<file path="config.mk">
export PLATFORM = ihp-sg13g2
export DESIGN_NAME = flasher_segment_sequencer
export DESIGN_NICKNAME = d
export VERILOG_FILES = /design/src/rtl/flasher_segment_sequencer.sv
export SDC_FILE = /design/constraint.sdc
export NUM_CORES = 1
export LEC_CHECK = 0
export BUFFER_PORTS_ARGS = -buffer_cell sg13g2_buf_4
export CAP_MARGIN = 20
export CORE_UTILIZATION = 52
export CTS_CLUSTER_DIAMETER = 60
export DETAILED_ROUTE_END_ITERATION = 10
export PLACE_DENSITY = 0.84
export SLEW_MARGIN = 20
export SYNTH_ARGS = -nofsm -noshare
export SYNTH_HDL_FRONTEND = slang
export SYNTH_SLANG_ARGS = --single-unit
</file>
<file path="constraint.sdc">
create_clock -name clk -period 1.61 [get_ports clk]
set_clock_uncertainty 0.15 [all_clocks]
set_input_delay 0.0805 -clock clk [delete_from_list [all_inputs] [get_ports clk]]
set_output_delay 0.0805 -clock clk [all_outputs]
set_load 0.01 [all_outputs]
</file>
<file path="src/rtl/flasher_segment_sequencer.sv">
// flasher_segment_sequencer
// Steps a lit-LED level through a table of target-level segments, with an
// optional flick-driven kickback to the previous segment at segment ends.
// The table can be rewritten while idle; reset restores the standard
// bound-flasher pattern.
module flasher_segment_sequencer #(
  parameter int NUM_SEG   = 6,
  parameter int MAX_LEVEL = 16,
  parameter int TICK_DIV  = 1
) (
  input  logic       clk,
  input  logic       rst,
  input  logic       flick,
  input  logic       cfg_we,
  input  logic [2:0] cfg_addr,
  input  logic [4:0] cfg_target,
  input  logic       cfg_kick,
  output logic [4:0] level,
  output logic [2:0] seg_idx,
  output logic       busy,
  output logic       done,
  output logic       cfg_err
);

  typedef enum logic {IDLE, RUN} state_t;

  localparam logic [4:0] MAX_LVL   = 5'(MAX_LEVEL);
  localparam logic [3:0] NUM_SEG_W = 4'(NUM_SEG);
  localparam logic [2:0] LAST_SEG  = 3'(NUM_SEG - 1);
  localparam int         PW        = (TICK_DIV > 1) ? $clog2(TICK_DIV) : 1;
  localparam logic [PW-1:0] PRESC_LAST = PW'(TICK_DIV - 1);

  // Power-up pattern: up to full, down to 5, up to 10, down to 0, up to 5,
  // down to 0. Segments 1 and 3 allow a flick kickback.
  function automatic logic [4:0] default_target(input int i);
    case (i)
      0:       default_target = MAX_LVL;
      1:       default_target = 5'd5;
      2:       default_target = 5'd10;
      4:       default_target = 5'd5;
      default: default_target = 5'd0;
    endcase
  endfunction

  function automatic logic default_kick(input int i);
    default_kick = (i == 1) || (i == 3);
  endfunction

  state_t        state;
  logic [PW-1:0] presc;
  logic          tick;
  logic [4:0]    seg_target [8];
  logic          seg_kick   [8];
  logic          write_ok;
  logic [4:0]    wr_target;
  logic [7:0]    entry_we;
  logic [4:0]    cur_target;
  logic          cur_kick;

  // A write is legal only while idle and only into an entry that exists.
  assign write_ok  = cfg_we && !busy && ({1'b0, cfg_addr} < NUM_SEG_W);
  assign wr_target = (cfg_target > MAX_LVL) ? MAX_LVL : cfg_target;
  assign tick      = (presc == PRESC_LAST);

  // Segment data is sampled only on ticks, so a same-cycle write+start
  // still uses the freshly written entry.
  assign cur_target = seg_target[seg_idx];
  assign cur_kick   = seg_kick[seg_idx];

  generate
    for (genvar gi = 0; gi < 8; gi++) begin : g_entry_we
      assign entry_we[gi] = write_ok && (cfg_addr == 3'(gi));
    end
  endgenerate

  // Segment table: reset restores the default pattern, accepted writes update one entry.
  always_ff @(posedge clk or posedge rst) begin
    if (rst) begin
      for (int i = 0; i < 8; i++) begin
        seg_target[i] <= default_target(i);
        seg_kick[i]   <= default_kick(i);
      end
    end else begin
      for (int i = 0; i < 8; i++) begin
        if (entry_we[i]) begin
          seg_target[i] <= wr_target;
          seg_kick[i]   <= cfg_kick;
        end
      end
    end
  end

  // Sequencer FSM with registered outputs and tick prescaler.
  always_ff @(posedge clk or posedge rst) begin
    if (rst) begin
      state   <= IDLE;
      level   <= 5'd0;
      seg_idx <= 3'd0;
      busy    <= 1'b0;
      done    <= 1'b0;
      cfg_err <= 1'b0;
      presc   <= '0;
    end else begin
      done    <= 1'b0;
      cfg_err <= cfg_we && !write_ok;
      case (state)
        IDLE: begin
          presc <= '0;
          if (flick) begin
            state   <= RUN;
            seg_idx <= 3'd0;
            busy    <= 1'b1;
          end
        end
        RUN: begin
          if (tick) begin
            presc <= '0;
            if (level < cur_target) begin
              if (level < MAX_LVL) level <= level + 5'd1;
            end else if (level > cur_target) begin
              if (level != 5'd0) level <= level - 5'd1;
            end else begin
              // Completion tick: kickback, advance, or finish the run.
              if (cur_kick && flick) begin
                if (seg_idx != 3'd0) seg_idx <= seg_idx - 3'd1;
              end else if (seg_idx < LAST_SEG) begin
                seg_idx <= seg_idx + 3'd1;
              end else begin
                done    <= 1'b1;
                state   <= IDLE;
                busy    <= 1'b0;
                seg_idx <= 3'd0;
              end
            end
          end else begin
            presc <= presc + PW'(1);
          end
        end
        default: state <= IDLE;
      endcase
    end
  end

endmodule

</file>
Word-level counts from Yosys, hierarchy flattened
Cells that the tools add are included.
W data, S select, Z words.
{"block": "word_totals", "rom_bits": 0, "memories": 0, "ramBits": 0, "in_bits": 13, "elab_cells": 116, "latch_bits": 0, "register_bits": 61, "out_inout_bits": 11}
{"block": "op_classes", "reduce_logical": 22, "mul": 0, "n_eq_ne": 15, "shift": 0, "mux": 41, "n_bitwise": 3, "add_sub_neg": 5, "n_div": 0, "n_lt_le_gt_ge": 7}
{"op": "$mux W5", "n": 7}
{"op": "$mux W1", "n": 21}
{"op": "$mux W3", "n": 7}
{"op": "$bmux W5 S3", "n": 1}
{"op": "$eq A3 B3 Y1 const B", "n": 4}
{"op": "$logic_and A1 B1 Y1", "n": 12}
{"op": "$ne A2 B2 Y1 const B", "n": 6}
{"op": "$reduce_and A5 Y1", "n": 2}
{"op": "$eq A3 B2 Y1 const B", "n": 2}
{"op": "$lt A3 B3 Y1 const B", "n": 2}
{"op": "$pmux W1 S2", "n": 3}
{"op": "$pmux W3 S2", "n": 1}
{"op": "$reduce_and A6 Y1", "n": 1}
{"op": "$add A5 B1 Y5 const B", "n": 1}
{"op": "$gt A5 B5 Y1", "n": 1}
{"op": "$gt A5 B5 Y1 const B", "n": 1}
{"op": "$lt A5 B5 Y1", "n": 1}
{"op": "$lt A5 B5 Y1 const B", "n": 1}
{"op": "$reduce_bool A5 Y1", "n": 1}
{"op": "$sub A5 B1 Y5 const B", "n": 1}
{"op": "$ge A4 B4 Y1 const B", "n": 1}
{"op": "$not A3 Y4", "n": 1}
{"op": "$reduce_bool A2 Y1", "n": 2}
{"op": "$add A3 B1 Y3 const B", "n": 1}
{"op": "10 further kinds", "n": 12}

Depth between registers and ports, before layout
Gate-level depths: netlist of run 1.
{"block": "depth", "ltp_word": 10, "ltp_mapped": 11, "ltp_nobuf": 9}

Least setup slack after synthesis of run 1
No wires, ideal clock.
{"block": "synth_path", "kind": "flip-flop to flip-flop", "start": "reg seg_idx[0]", "end": "reg level[3]", "setup_time_ns": 0.127, "n_path_buf": 2, "arrival_ns": 1.547, "required_time_ns": 1.333, "period_less_slack_ns": 1.824, "path_slack_ns": -0.214, "path_stages_with_launch": 12, "path_cell_list": "dfrbpq_1 -> buf_16 -> buf_16 -> nand2b_1 -> o21ai_1 -> a221oi_1 -> xnor2_1 -> nand4_1 -> o21ai_1 -> nor4_1 -> a22oi_1 -> xnor2_1"}
{"block": "synth_via", "elab_chain_cells": 7, "elab_cells_between_ends": 11, "classes_between": "order compare: 2; eq/ne: 1; mux: 4; bitwise: 1; reduce/logical: 3"}
{"element": "from (decl)", "line": "19", "source": "output logic [2:0] seg_idx,"}
{"element": "from (signal assigned)", "line": "125", "source": "if (seg_idx != 3'd0) seg_idx <= seg_idx - 3'd1;"}
{"element": "from (signal assigned)", "line": "127", "source": "seg_idx <= seg_idx + 3'd1;"}
{"element": "$not A3 Y4 (not written as such) (*)", "line": "67", "source": "assign cur_target = seg_target[seg_idx];"}
{"element": "$bmux W5 S3 (*)", "line": "67"}
{"element": "$mux W5 (not written as such) (*) (2 in a row)", "line": "67"}
{"element": "$lt A5 B5 Y1 or $gt A5 B5 Y1 (tied branches)", "line": "118, 120"}
{"element": "$ne A2 B1 Y1 (no line) or $reduce_bool A2 Y1 (tied branches)"}
{"element": "$reduce_and A5 Y1 (no line)"}
{"element": "to (signal assigned)", "line": "119", "source": "if (level < MAX_LVL) level <= level + 5'd1;"}
{"element": "to (signal assigned)", "line": "121", "source": "if (level != 5'd0) level <= level - 5'd1;"}
{"element": "to (decl)", "line": "18", "source": "output logic [4:0] level,"}
Mark *: on every way between the ends. The rest lies on a longest branch, timed or not. The select of a mux whose other input is x is not followed.
A chain may end at the register's enable or synchronous reset.

Final worst setup path of run 1
Same ends and word-level chain as after synthesis.

==> impl_results.md, run 1 <==
* Synth warnings at 1
* Placed Area at 0.00546 mm²
* CTS sink count at 48
* Fin Hold WS at about 0.0056 ns
* Layout Nets at 379
* Mapped Area at 0.00490 mm²
* Min-delay src: cfg_target[4]
* Die Ht at between 100 and 150 µm
* Clock-pin transition on the worst setup and hold timing paths at approximately 0.050 ns
* Max-Cap Viols at 0
* Pre-antenna DRT Iters at 4
* Max FO, Critical Path at 8
* Non-Filler Instances at 371
* CP endpoint kind: flop
* Design Power at between 5 and 6 mW
* Yosys reg bits at 48
* Die width at between 100 and 150 µm
* Largest net degree at the start of global routing at 9
* Synthesis-to-finish area growth at 20.8%
* Core area at 0.00912 mm²
* Setup Viol. Count Final at 11
* Initial drt markers at 197
* Max-fanout violation count at 0
* Synth Area per Inst at 18.3 µm²
* Cell area after layout at about 0.006 mm²
* Vias/cell at 6.43
* Crit start category: flop
* Comb power frac at 0.416
* Post-Place Cells at 338
* Min-Delay Path Class: input pin to flop
* CTS root buf: buf_4
* First-pass GRT wire length at ~15 mm
* GR Util All Layers at 0.0778
* Initial antenna violation count at 0
* GRT busiest layer: Metal2
* Post-Syn Nets at 280
* RD Place Congestion at ~0.45
* Static Leak at about 240 nW
* Crit path from: seg_idx[0]
* Seq/Total Area, Yosys at 0.480
* Drt wl/cell at between 20 and 30 µm
* Crit path largest cell delay at between 0.2 and 0.25 ns
* Setup WS pre-CTS at -0.235 ns
* CTS buffer count at 9
* Via count at between 2,000 and 2,500
* Dpl hpwl at about 7 mm
* Initial Utilization at 0.537
* Distinct cells, synth at 30
* Final ANT Viol Nets at 0
* Finished Core Util at 0.649
* RSZ-0062 raised after global routing: true
* Internal power at ~3.5 mW
* Worst slew pin tran at between 0.3 and 0.4 ns
* Layout cell share with drive strength beyond 1 at 0.183
* Slew headroom at 0.868
* Fill count at 434
* Vias in the first global route at ~2,300
* Tmin final at about 1.8 ns
* Drt drc at 0
* Die footprint at between 0.015 and 0.02 mm²
* I/O Buffers at 23
* I/O pins at 24
* Status: complete, but fails checks
* P_sw at between 1.5 and 2 mW
* Rows at 25
* Slowest cell on the critical path: dfrbpq_2
* Failing checks: setup timing
* Post-Synthesis Cells at approximately 270
* Clock insertion delay at the later pin of the skew report at roughly 0.24 ns
* N_taps at 0
* Sw Share at 0.297
* Total gr overflow at 0
* Worst VDD drop at approximately 0.0070 V
* Fmax at between 0.5 and 0.6 GHz
* Worst-path cell chain: buf_8, nand2b_1, o21ai_1, a221oi_1, buf_1, xnor2_1, nand4_1, o21ai_1, buf_2, nor4_2, a22oi_1, xnor2_1
* Routed WL at about 9.6 mm
* Hold Fails Final Rpt at 0
* Diode count at 0
* Worst r2r src: seg_idx[0]
* Crit path required time at approximately 1.6 ns
* Pwr per Cell Area at about 850 mW/mm²
* Clock share of power at 0.105
* Sum of negative setup slack at -1.83 ns
* CTS tree: done
* Metal3 Usage GRT at 0.108
* Bufs on Longest Clock Path at 2
* Htree depth at 3
* Worst Path Arrival at roughly 1.8 ns
* Part of the cycle the worst path needs at 1.14
* Grt Metal4 use at 0.00108
* GR Util Metal2 at 0.217
* WS Path Type: flop to flop
* Commonest cells after routing, fill and taps aside: buf_1, dfrbpq_1, buf_4
* Slew Viols, Final at 0
* Commonest non-fill, non-tap cell in the layout: buf_1
* Worst Setup Slack, final at -0.224 ns
* Sequential Power Share at 0.479
-- worst max-delay path: cells and delay by family, from the launching register on --
kind / cells / cell delay (ns)
buffers and inverters: 3 / 0.37
DFF: 1 / 0.24
xor gates and xnor gates: 2 / 0.20
and+or+nand+nor: 3 / 0.27
AOI/OAI and AO/OA: 4 / 0.46
-- cell families (layout without fill, tap and decap cells) --
| group | after synthesis | after routing | share of synthesized area |
|---|---|---|---|
| AO/OA/AOI/OAI | 43 | 43 | 0.0867 |
| XOR/XNOR | 9 | 9 | 0.0267 |
| buffers and inverters | 28 | 132 | 0.0693 |
| flip-flops | 48 | 48 | 0.480 |
| multiplexers | 36 | 36 | 0.143 |
| AND/OR/NAND/NOR | 103 | 103 | 0.194 |
-- metal layers --
| layer | vias to the layer above | wire, µm |
|---|---|---|
| Metal3 | 91 | 3730 |
| Metal4 | 5 | 550 |
| Metal1 | 1191 | - |
| Metal5 | - | 26 |
| Metal2 | 1097 | 5250 |
-- sequential cells by signal, summed over array words and instances (netlist names) --
register and flops:
state 1, cfg_err 1, seg_target 30, seg_kick 6
seg_idx 3, level 5, done 1, busy 1
-- cell usage after synthesis --
cell type	number	share of area
a221oi_1	5	0.015
buf_1	7	0.010
or3_1	1	0.0026
mux2_1	29	0.11
nor2b_1	10	0.019
nand2_1	18	0.027
mux4_1	2	0.016
and2_1	7	0.013
and3_1	3	0.0078
nand4_1	15	0.033
buf_8	5	0.024
buf_16	2	0.019
xnor2_1	7	0.021
inv_1	12	0.013
mux2_2	5	0.020
o21ai_1	21	0.039
nand2b_1	10	0.019
nor4_1	1	0.0022
inv_2	2	0.0030
nor3_1	4	0.0074
nand3_1	11	0.020
nor2_1	16	0.024
dfrbpq_1	48	0.48
xor2_1	2	0.0059
a21oi_1	14	0.026
a21o_1	1	0.0026
and4_1	4	0.012
or4_1	1	0.0030
nand3b_1	2	0.0052
a22oi_1	2	0.0044
-- cell type report --
| cell class | count | area, µm² | area share |
|---|---|---|---|
| sequential | 48 | 2350 | 0.398 |
| timing repair buffer | 102 | 1030 | 0.174 |
| multi-input combinational | 191 | 2280 | 0.384 |
| clock buffer | 16 | 181 | 0.0307 |
| inverter | 14 | 81.6 | 0.0138 |
-- final timing paths --
path,depth (start not counted),to,slack (ns)
hold reg to reg,2,seg_target[39],0.15
hold / removal,3,seg_target[36],0.006
max in group asynchronous,5,seg_target[37],0.43
setup / recovery,12,level[3],-0.22
setup reg to reg,12,level[3],-0.22
min in group asynchronous,3,seg_kick[4],0.42
-- power by group through the flow --
| stage | sequential (mW) | clock, mW | combinational (mW) |
|---|---|---|---|
| 3_3_place_gp | 2.42 | 0 | 1.75 |
| 3_5_place_dp | 2.43 | 0 | 1.84 |
| 2_1_floorplan | 2.37 | 0 | 1.33 |
| 6_report | 2.42 | 0.531 | 2.10 |
| 5_1_grt | 2.45 | 0.581 | 2.30 |
| 4_1_cts | 2.41 | 0.526 | 1.98 |
-- what timing repair did --
action / 4_1_cts / 5_1_grt
endpoints found under the hold margin: 15 / 0
pin swaps: 21 / 16
endpoints found under the setup margin: 10 / 11
resized for setup: 12 / 9
setup buffers: 7 / 3
hold buffers: 7 / 0
(Power assumes the default switching activity.)
==> run 2, diff against run 1 <==
Settings changed: BUFFER_PORTS_ARGS -buffer_cell sg13g2_buf_4 to not set, CORE_UTILIZATION 52 to 55, DONT_BUFFER_PORTS set to 1, REMOVE_ABC_BUFFERS set to 1.
==> run 2 against run 1 <==
The flow still finishes with violations (setup timing). Combinational power is essentially flat. Total power shrank 2.2%. Core utilization grew 2.0 points. Die area shrank 4.0%. Fmax shrank 4.3%. Worst setup slack lost 0.082 ns. Clock power shrank 14%.
==> impl_results.md, run 2 (synthesis gave the netlist of run 1 again) <==
* Layout Nets at approximately 370
* Failing checks: setup timing
* Max-fanout violation count at 0
* Crit path largest cell delay at 0.23 ns
* RD Place Congestion at around 0.48
* Final ANT Viol Nets at 0
* Sum of negative setup slack at -2.16 ns
* GR Util Metal2 at 0.219
* Status: complete, but fails checks
* Post-Place Cells at 306
* Die Ht at 129 µm
* Via count at 2,363
* I/O pins at 24
* Drt wl/cell at approximately 28 µm
* Crit path required time at roughly 1.6 ns
* Htree depth at 3
* GRT busiest layer: Metal2
* CTS buffer count at 9
* Cell mode on critical path: buf_2
* WS Path Type: flop to flop
* Slew Viols, Final at 0
* Die footprint at ~0.017 mm²
* Commonest cells after routing, fill and taps aside: buf_1, dfrbpq_1, mux2_1
* CTS tree: done
* Worst Path Arrival at between 1.5 and 2 ns
* Clock insertion delay at the later pin of the skew report at between 0.2 and 0.25 ns
* Largest net degree at the start of global routing at 11
* Worst Setup Slack, final at -0.306 ns
* Vias/cell at approximately 6.8
* Dpl hpwl at approximately 6.7 mm
* RSZ-0062 raised after global routing: true
* First-pass GRT wire length at 15.0 mm
* Slew headroom at 0.776
* Diode count at 0
* Largest Register: seg_target
* CP endpoint kind: flop
* Multi-input gate area at roughly 0.0023 mm²
* Pwr per Cell Area at about 860 mW/mm²
* Grt Metal4 use at 0.00629
* Min-Delay Path Class: input pin to flop
* Tmin final at ~1.9 ns
* Max FFs per register at 30
* Metal3 Usage GRT at 0.115
* Routed WL at between 9 and 10 mm
* Worst slew pin tran at 0.563 ns
* CTS sink count at between 40 and 50
* CTS root buf: buf_4
* Slowest cell on the critical path: dfrbpq_1
* Crit start category: flop
* Max-Cap Viols at 0
* Fill count at 402
* Static Leak at about 210 nW
* Worst-path cell chain: inv_2, buf_2, o21ai_1, a221oi_1, buf_2, xnor2_1, nand4_1, o21ai_1, buf_2, nor4_2, a22oi_1, xnor2_1
* Core area at between 0.008 and 0.009 mm²
* N_taps at 0
* Fmax at roughly 0.52 GHz
* Vias in the first global route at about 2,300
* Die width at between 100 and 150 µm
* Initial drt markers at around 250
* Non-Filler Instances at 350
* Rows at 24
* Bufs on Longest Clock Path at 2
* Pre-antenna DRT Iters at 4
* Layout cell share with drive strength beyond 1 at 0.137
* Worst VDD drop at ~0.0090 V
* Setup Viol. Count Final at 11
* Drt drc at 0
* Max FO, Critical Path at 6
* Initial Utilization at 0.574
* Commonest non-fill, non-tap cell in the layout: buf_1
* GR Util All Layers at 0.0817
* Hold Fails Final Rpt at 0
* Setup WS pre-CTS at -0.260 ns
* Part of the cycle the worst path needs at 1.19
* Clock-pin transition on the worst setup and hold timing paths at 0.05 ns
* Initial antenna violation count at 0
* Top Registers: seg_target: 30 flops, seg_kick: 6 flops, level: 5 flops
* Sequential cell area at roughly 0.0024 mm²
* Total gr overflow at 0
* Synthesis-to-finish area growth at 16.7%
* I/O Buffers at 0
[run 2: cell count changes in the layout (fill, tap and decap cells not counted), moves of 3 or more]
cell           delta
buf_4            -24
dlygate4sd3_1     +6
buf_2             +3
buf_1             -8
[run 2: power breakdown]
part | switching (mW) | internal, mW
sequential | 0.205 | 2.20
combinational | 1.03 | 1.05
clock | 0.251 | 0.206
total | 1.48 | 3.45
[run 2: path summary, 6_finish.rpt]
kind	from	endpoint	slack [ns]	depth (start not counted)
max in group asynchronous	rst	seg_kick[2]	0.49	4
max	seg_idx[1]	level[3]	-0.31	12
min	cfg_we	seg_target[30]	0.04	3
min in group asynchronous	rst	seg_target[37]	0.34	2
max reg2reg	seg_idx[1]	level[3]	-0.31	12
min reg2reg	seg_target[30]	seg_target[30]	0.14	2
[run 2: critical path: cells and delay by family, from the launching register on]
family | cells | cell delay, ns
buffers and inverters | 4 | 0.46
flip-flops | 1 | 0.23
XOR/XNOR | 2 | 0.26
AND/OR/NAND/NOR | 2 | 0.23
AO/OA/AOI/OAI | 4 | 0.47
[run 2: area by class of cell]
class                      instances  area share
sequential                        48       0.412
clock buffer                       9      0.0229
multi-input combinational        191       0.400
inverter                          14      0.0140
timing repair buffer              88       0.151
[run 2: repair_timing]
item,in CTS,in global routing
hold buffers,13,0
setup endpoints to repair,11,11
gates resized for setup,16,10
setup buffers,18,4
endpoints found under the hold margin,46,0
pin swaps,18,10
[run 2: metal layers]
metal,routed length (µm),vias up
Metal4,791,0
Metal5,0,-
Metal1,-,1160
Metal3,3850,115
Metal2,5010,1088
[run 2: per-stage QoR]
step / power, mW / area [µm²] / hold slack [ns] / util
final: 4.93 / 5720 / 0.0390 / 0.670
after global placement: 4.01 / 5070 / 0.0161 / 0.594
after CTS: 4.75 / 5600 / 0.0185 / 0.656
after global routing: 5.21 / 5720 / 0.0378 / 0.670
after floorplan: 3.53 / 4640 / 0.0118 / -
after detailed placement: 4.09 / 5070 / 0.0184 / 0.594
==> run 3, diff against run 2 <==
Settings changed: CAP_MARGIN 20 to not set, MAX_ROUTING_LAYER set to Metal4.
==> run 3 against run 2 <==
The flow still finishes with violations (setup timing). Register-to-register slack is essentially flat. Worst setup slack hardly changed. Sequential share of layout area stayed put. Worst hold slack got worse by 0.0031 ns. Critical path depth stayed put. Largest cell class unchanged. Largest power group unchanged.
==> impl_results.md, run 3 (synthesis gave the netlist of run 1 again) <==
* Drt drc at 0
* Worst VDD drop at between 0.008 and 0.009 V
* Crit path required time at around 1.6 ns
* Slowest cell on the critical path: dfrbpq_1
* Hold Fails Final Rpt at 0
* Clock share of power at 0.093
* Initial Utilization at 0.574
* Vias/cell at a little under 7
* Final ANT Viol Nets at 0
* Slew Viols, Final at 0
* Placed Area at slightly above 0.005 mm²
* P_sw at between 1 and 1.5 mW
* Rows at 24
* CTS tree: done
* Initial antenna violation count at 0
* Commonest non-fill, non-tap cell in the layout: buf_1
* Layout Nets at approximately 370
* WS Path Type: flop to flop
* Worst slew pin tran at ~0.6 ns
* Failing checks: setup timing
* Pwr per Cell Area at a little under 900 mW/mm²
* Die Ht at 129 µm
* Clock-pin transition on the worst setup and hold timing paths at 0.05 ns
* Diode count at 0
* Worst r2r src: seg_idx[1]
* CP top delay family: compound AO/OA/AOI/OAI gates
* Via count at ~2,400
* Largest net degree at the start of global routing at 11
* Min-delay src: cfg_addr[2]
* Vias in the first global route at 2,336
* Max FO, Critical Path at 6
* Comb power frac at 0.421
* RSZ-0062 raised after global routing: true
* Cell mode on critical path: buf_2
* N_taps at 0
* Min-Delay Path Class: input pin to flop
* Top Registers: seg_target: 30 flops, seg_kick: 6 flops, level: 5 flops
* Commonest cells after routing, fill and taps aside: buf_1, dfrbpq_1, mux2_1
* Status: complete, but fails checks
* Worst Path Arrival at 1.87 ns
* Drt wl/cell at about 28 µm
* Slew headroom at 0.762
* CP endpoint kind: flop
* Total gr overflow at 0
* Die footprint at roughly 0.017 mm²
* RD Place Congestion at approximately 0.6
* Cell area after layout at roughly 0.0057 mm²
* Dpl hpwl at between 6 and 7 mm
* Internal power at around 3.5 mW
* First-pass GRT wire length at between 15 and 20 mm
* Synthesis-to-finish area growth at 16.7%
* Worst Setup Slack, final at -0.306 ns
* Die width at around 130 µm
* Crit path largest cell delay at between 0.2 and 0.25 ns
* Clock insertion delay at the later pin of the skew report at between 0.2 and 0.25 ns
* Core area at 0.00853 mm²
* I/O pins at 24
* Crit path buffers/inverters at 4
* CTS sink count at 48
* GR Util All Layers at 0.114
* Largest Register: seg_target
* Max-Cap Viols at 0
* Sw Share at 0.302
* Htree depth at 3
* Initial drt markers at between 200 and 250
* I/O Buffers at 0
* Sequential Power Share at 0.486
* CTS buffer count at 9
* Part of the cycle the worst path needs at 1.19
* Crit path from: seg_idx[1]
* Static Leak at 215 nW
* CTS root buf: buf_4
* Worst-path cell chain: inv_2, buf_2, o21ai_1, a221oi_1, buf_2, xnor2_1, nand4_1, o21ai_1, buf_2, nor4_2, a22oi_1, xnor2_1
* Layout cell share with drive strength beyond 1 at 0.137
* Bufs on Longest Clock Path at 2
* Setup Viol. Count Final at 11
* Routed WL at between 9 and 10 mm
* Tmin final at 1.92 ns
* Max FFs per register at 30
* Fmax at approximately 0.52 GHz
* Setup WS pre-CTS at -0.260 ns
* Crit start category: flop
* Pre-antenna DRT Iters at 4
* Max-fanout violation count at 0
run 3: cell counts in the layout (fill, tap and decap cells not counted):
Identical to the previous run, type by type.
run 3: layout make-up:
type / instances / area (µm²)
fillers: 402 / 2820
flip-flops and latches: 48 / 2350
multi-input cells: 191 / 2290
repair buffers: 88 / 865
clock buffers: 9 / 131
inverters: 14 / 79.8
run 3: metrics by stage:
| step | TNS, ns | std cells | utilization | hold WS [ns] | total power, mW |
|---|---|---|---|---|---|
| 2_1_floorplan | -2.17 | 253 | - | 0.0118 | 3.53 |
| 3_3_place_gp | -1.07 | 306 | 0.594 | 0.0161 | 4.01 |
| 3_5_place_dp | -2.10 | 306 | 0.594 | 0.0184 | 4.09 |
| 4_1_cts | -1.30 | 345 | 0.656 | 0.0185 | 4.75 |
| 5_1_grt | -3.56 | 350 | 0.670 | 0.0378 | 5.21 |
| 6_report | -2.17 | 350 | 0.670 | 0.0359 | 4.95 |
run 3: worst min-delay path: cells and delay by family:
| family | cells | cell delay [ns] |
|---|---|---|
| compound gates | 1 | 0.04 |
| simple gates | 2 | 0.27 |
run 3: final timing paths:
path | endpoint | slack (ns) | depth (start not counted)
max reg2reg | level[3] | -0.31 | 12
max in group asynchronous | seg_kick[7] | 0.50 | 4
min in group asynchronous | seg_target[37] | 0.34 | 2
min | seg_target[15] | 0.04 | 3
min reg2reg | seg_kick[6] | 0.14 | 2
max | level[3] | -0.31 | 12
run 3: power by group through the flow:
stage               registers [mW]  logic [mW]  clock network [mW]
finish                        2.40        2.08               0.459
detailed placement            2.42        1.67                   0
CTS                           2.40        1.89               0.465
floorplan                     2.41        1.11                   0
global route                  2.44        2.27               0.507
global placement              2.42        1.59                   0
run 3: timing repair:
item	CTS	global route
endpoints found under the setup margin	11	11
hold buffers	13	0
gates resized for setup	16	10
pin swaps	18	10
setup buffers	18	4
hold endpoints to repair	46	0
run 3: layer usage:
metal | GRT usage | vias up | wire length, µm
Metal3 | 0.115 | 104 | 3870
Metal5 | - | - | 0
Metal2 | 0.219 | 1114 | 5130
Metal1 | - | 1157 | -
Metal4 | 0.00629 | 0 | 681
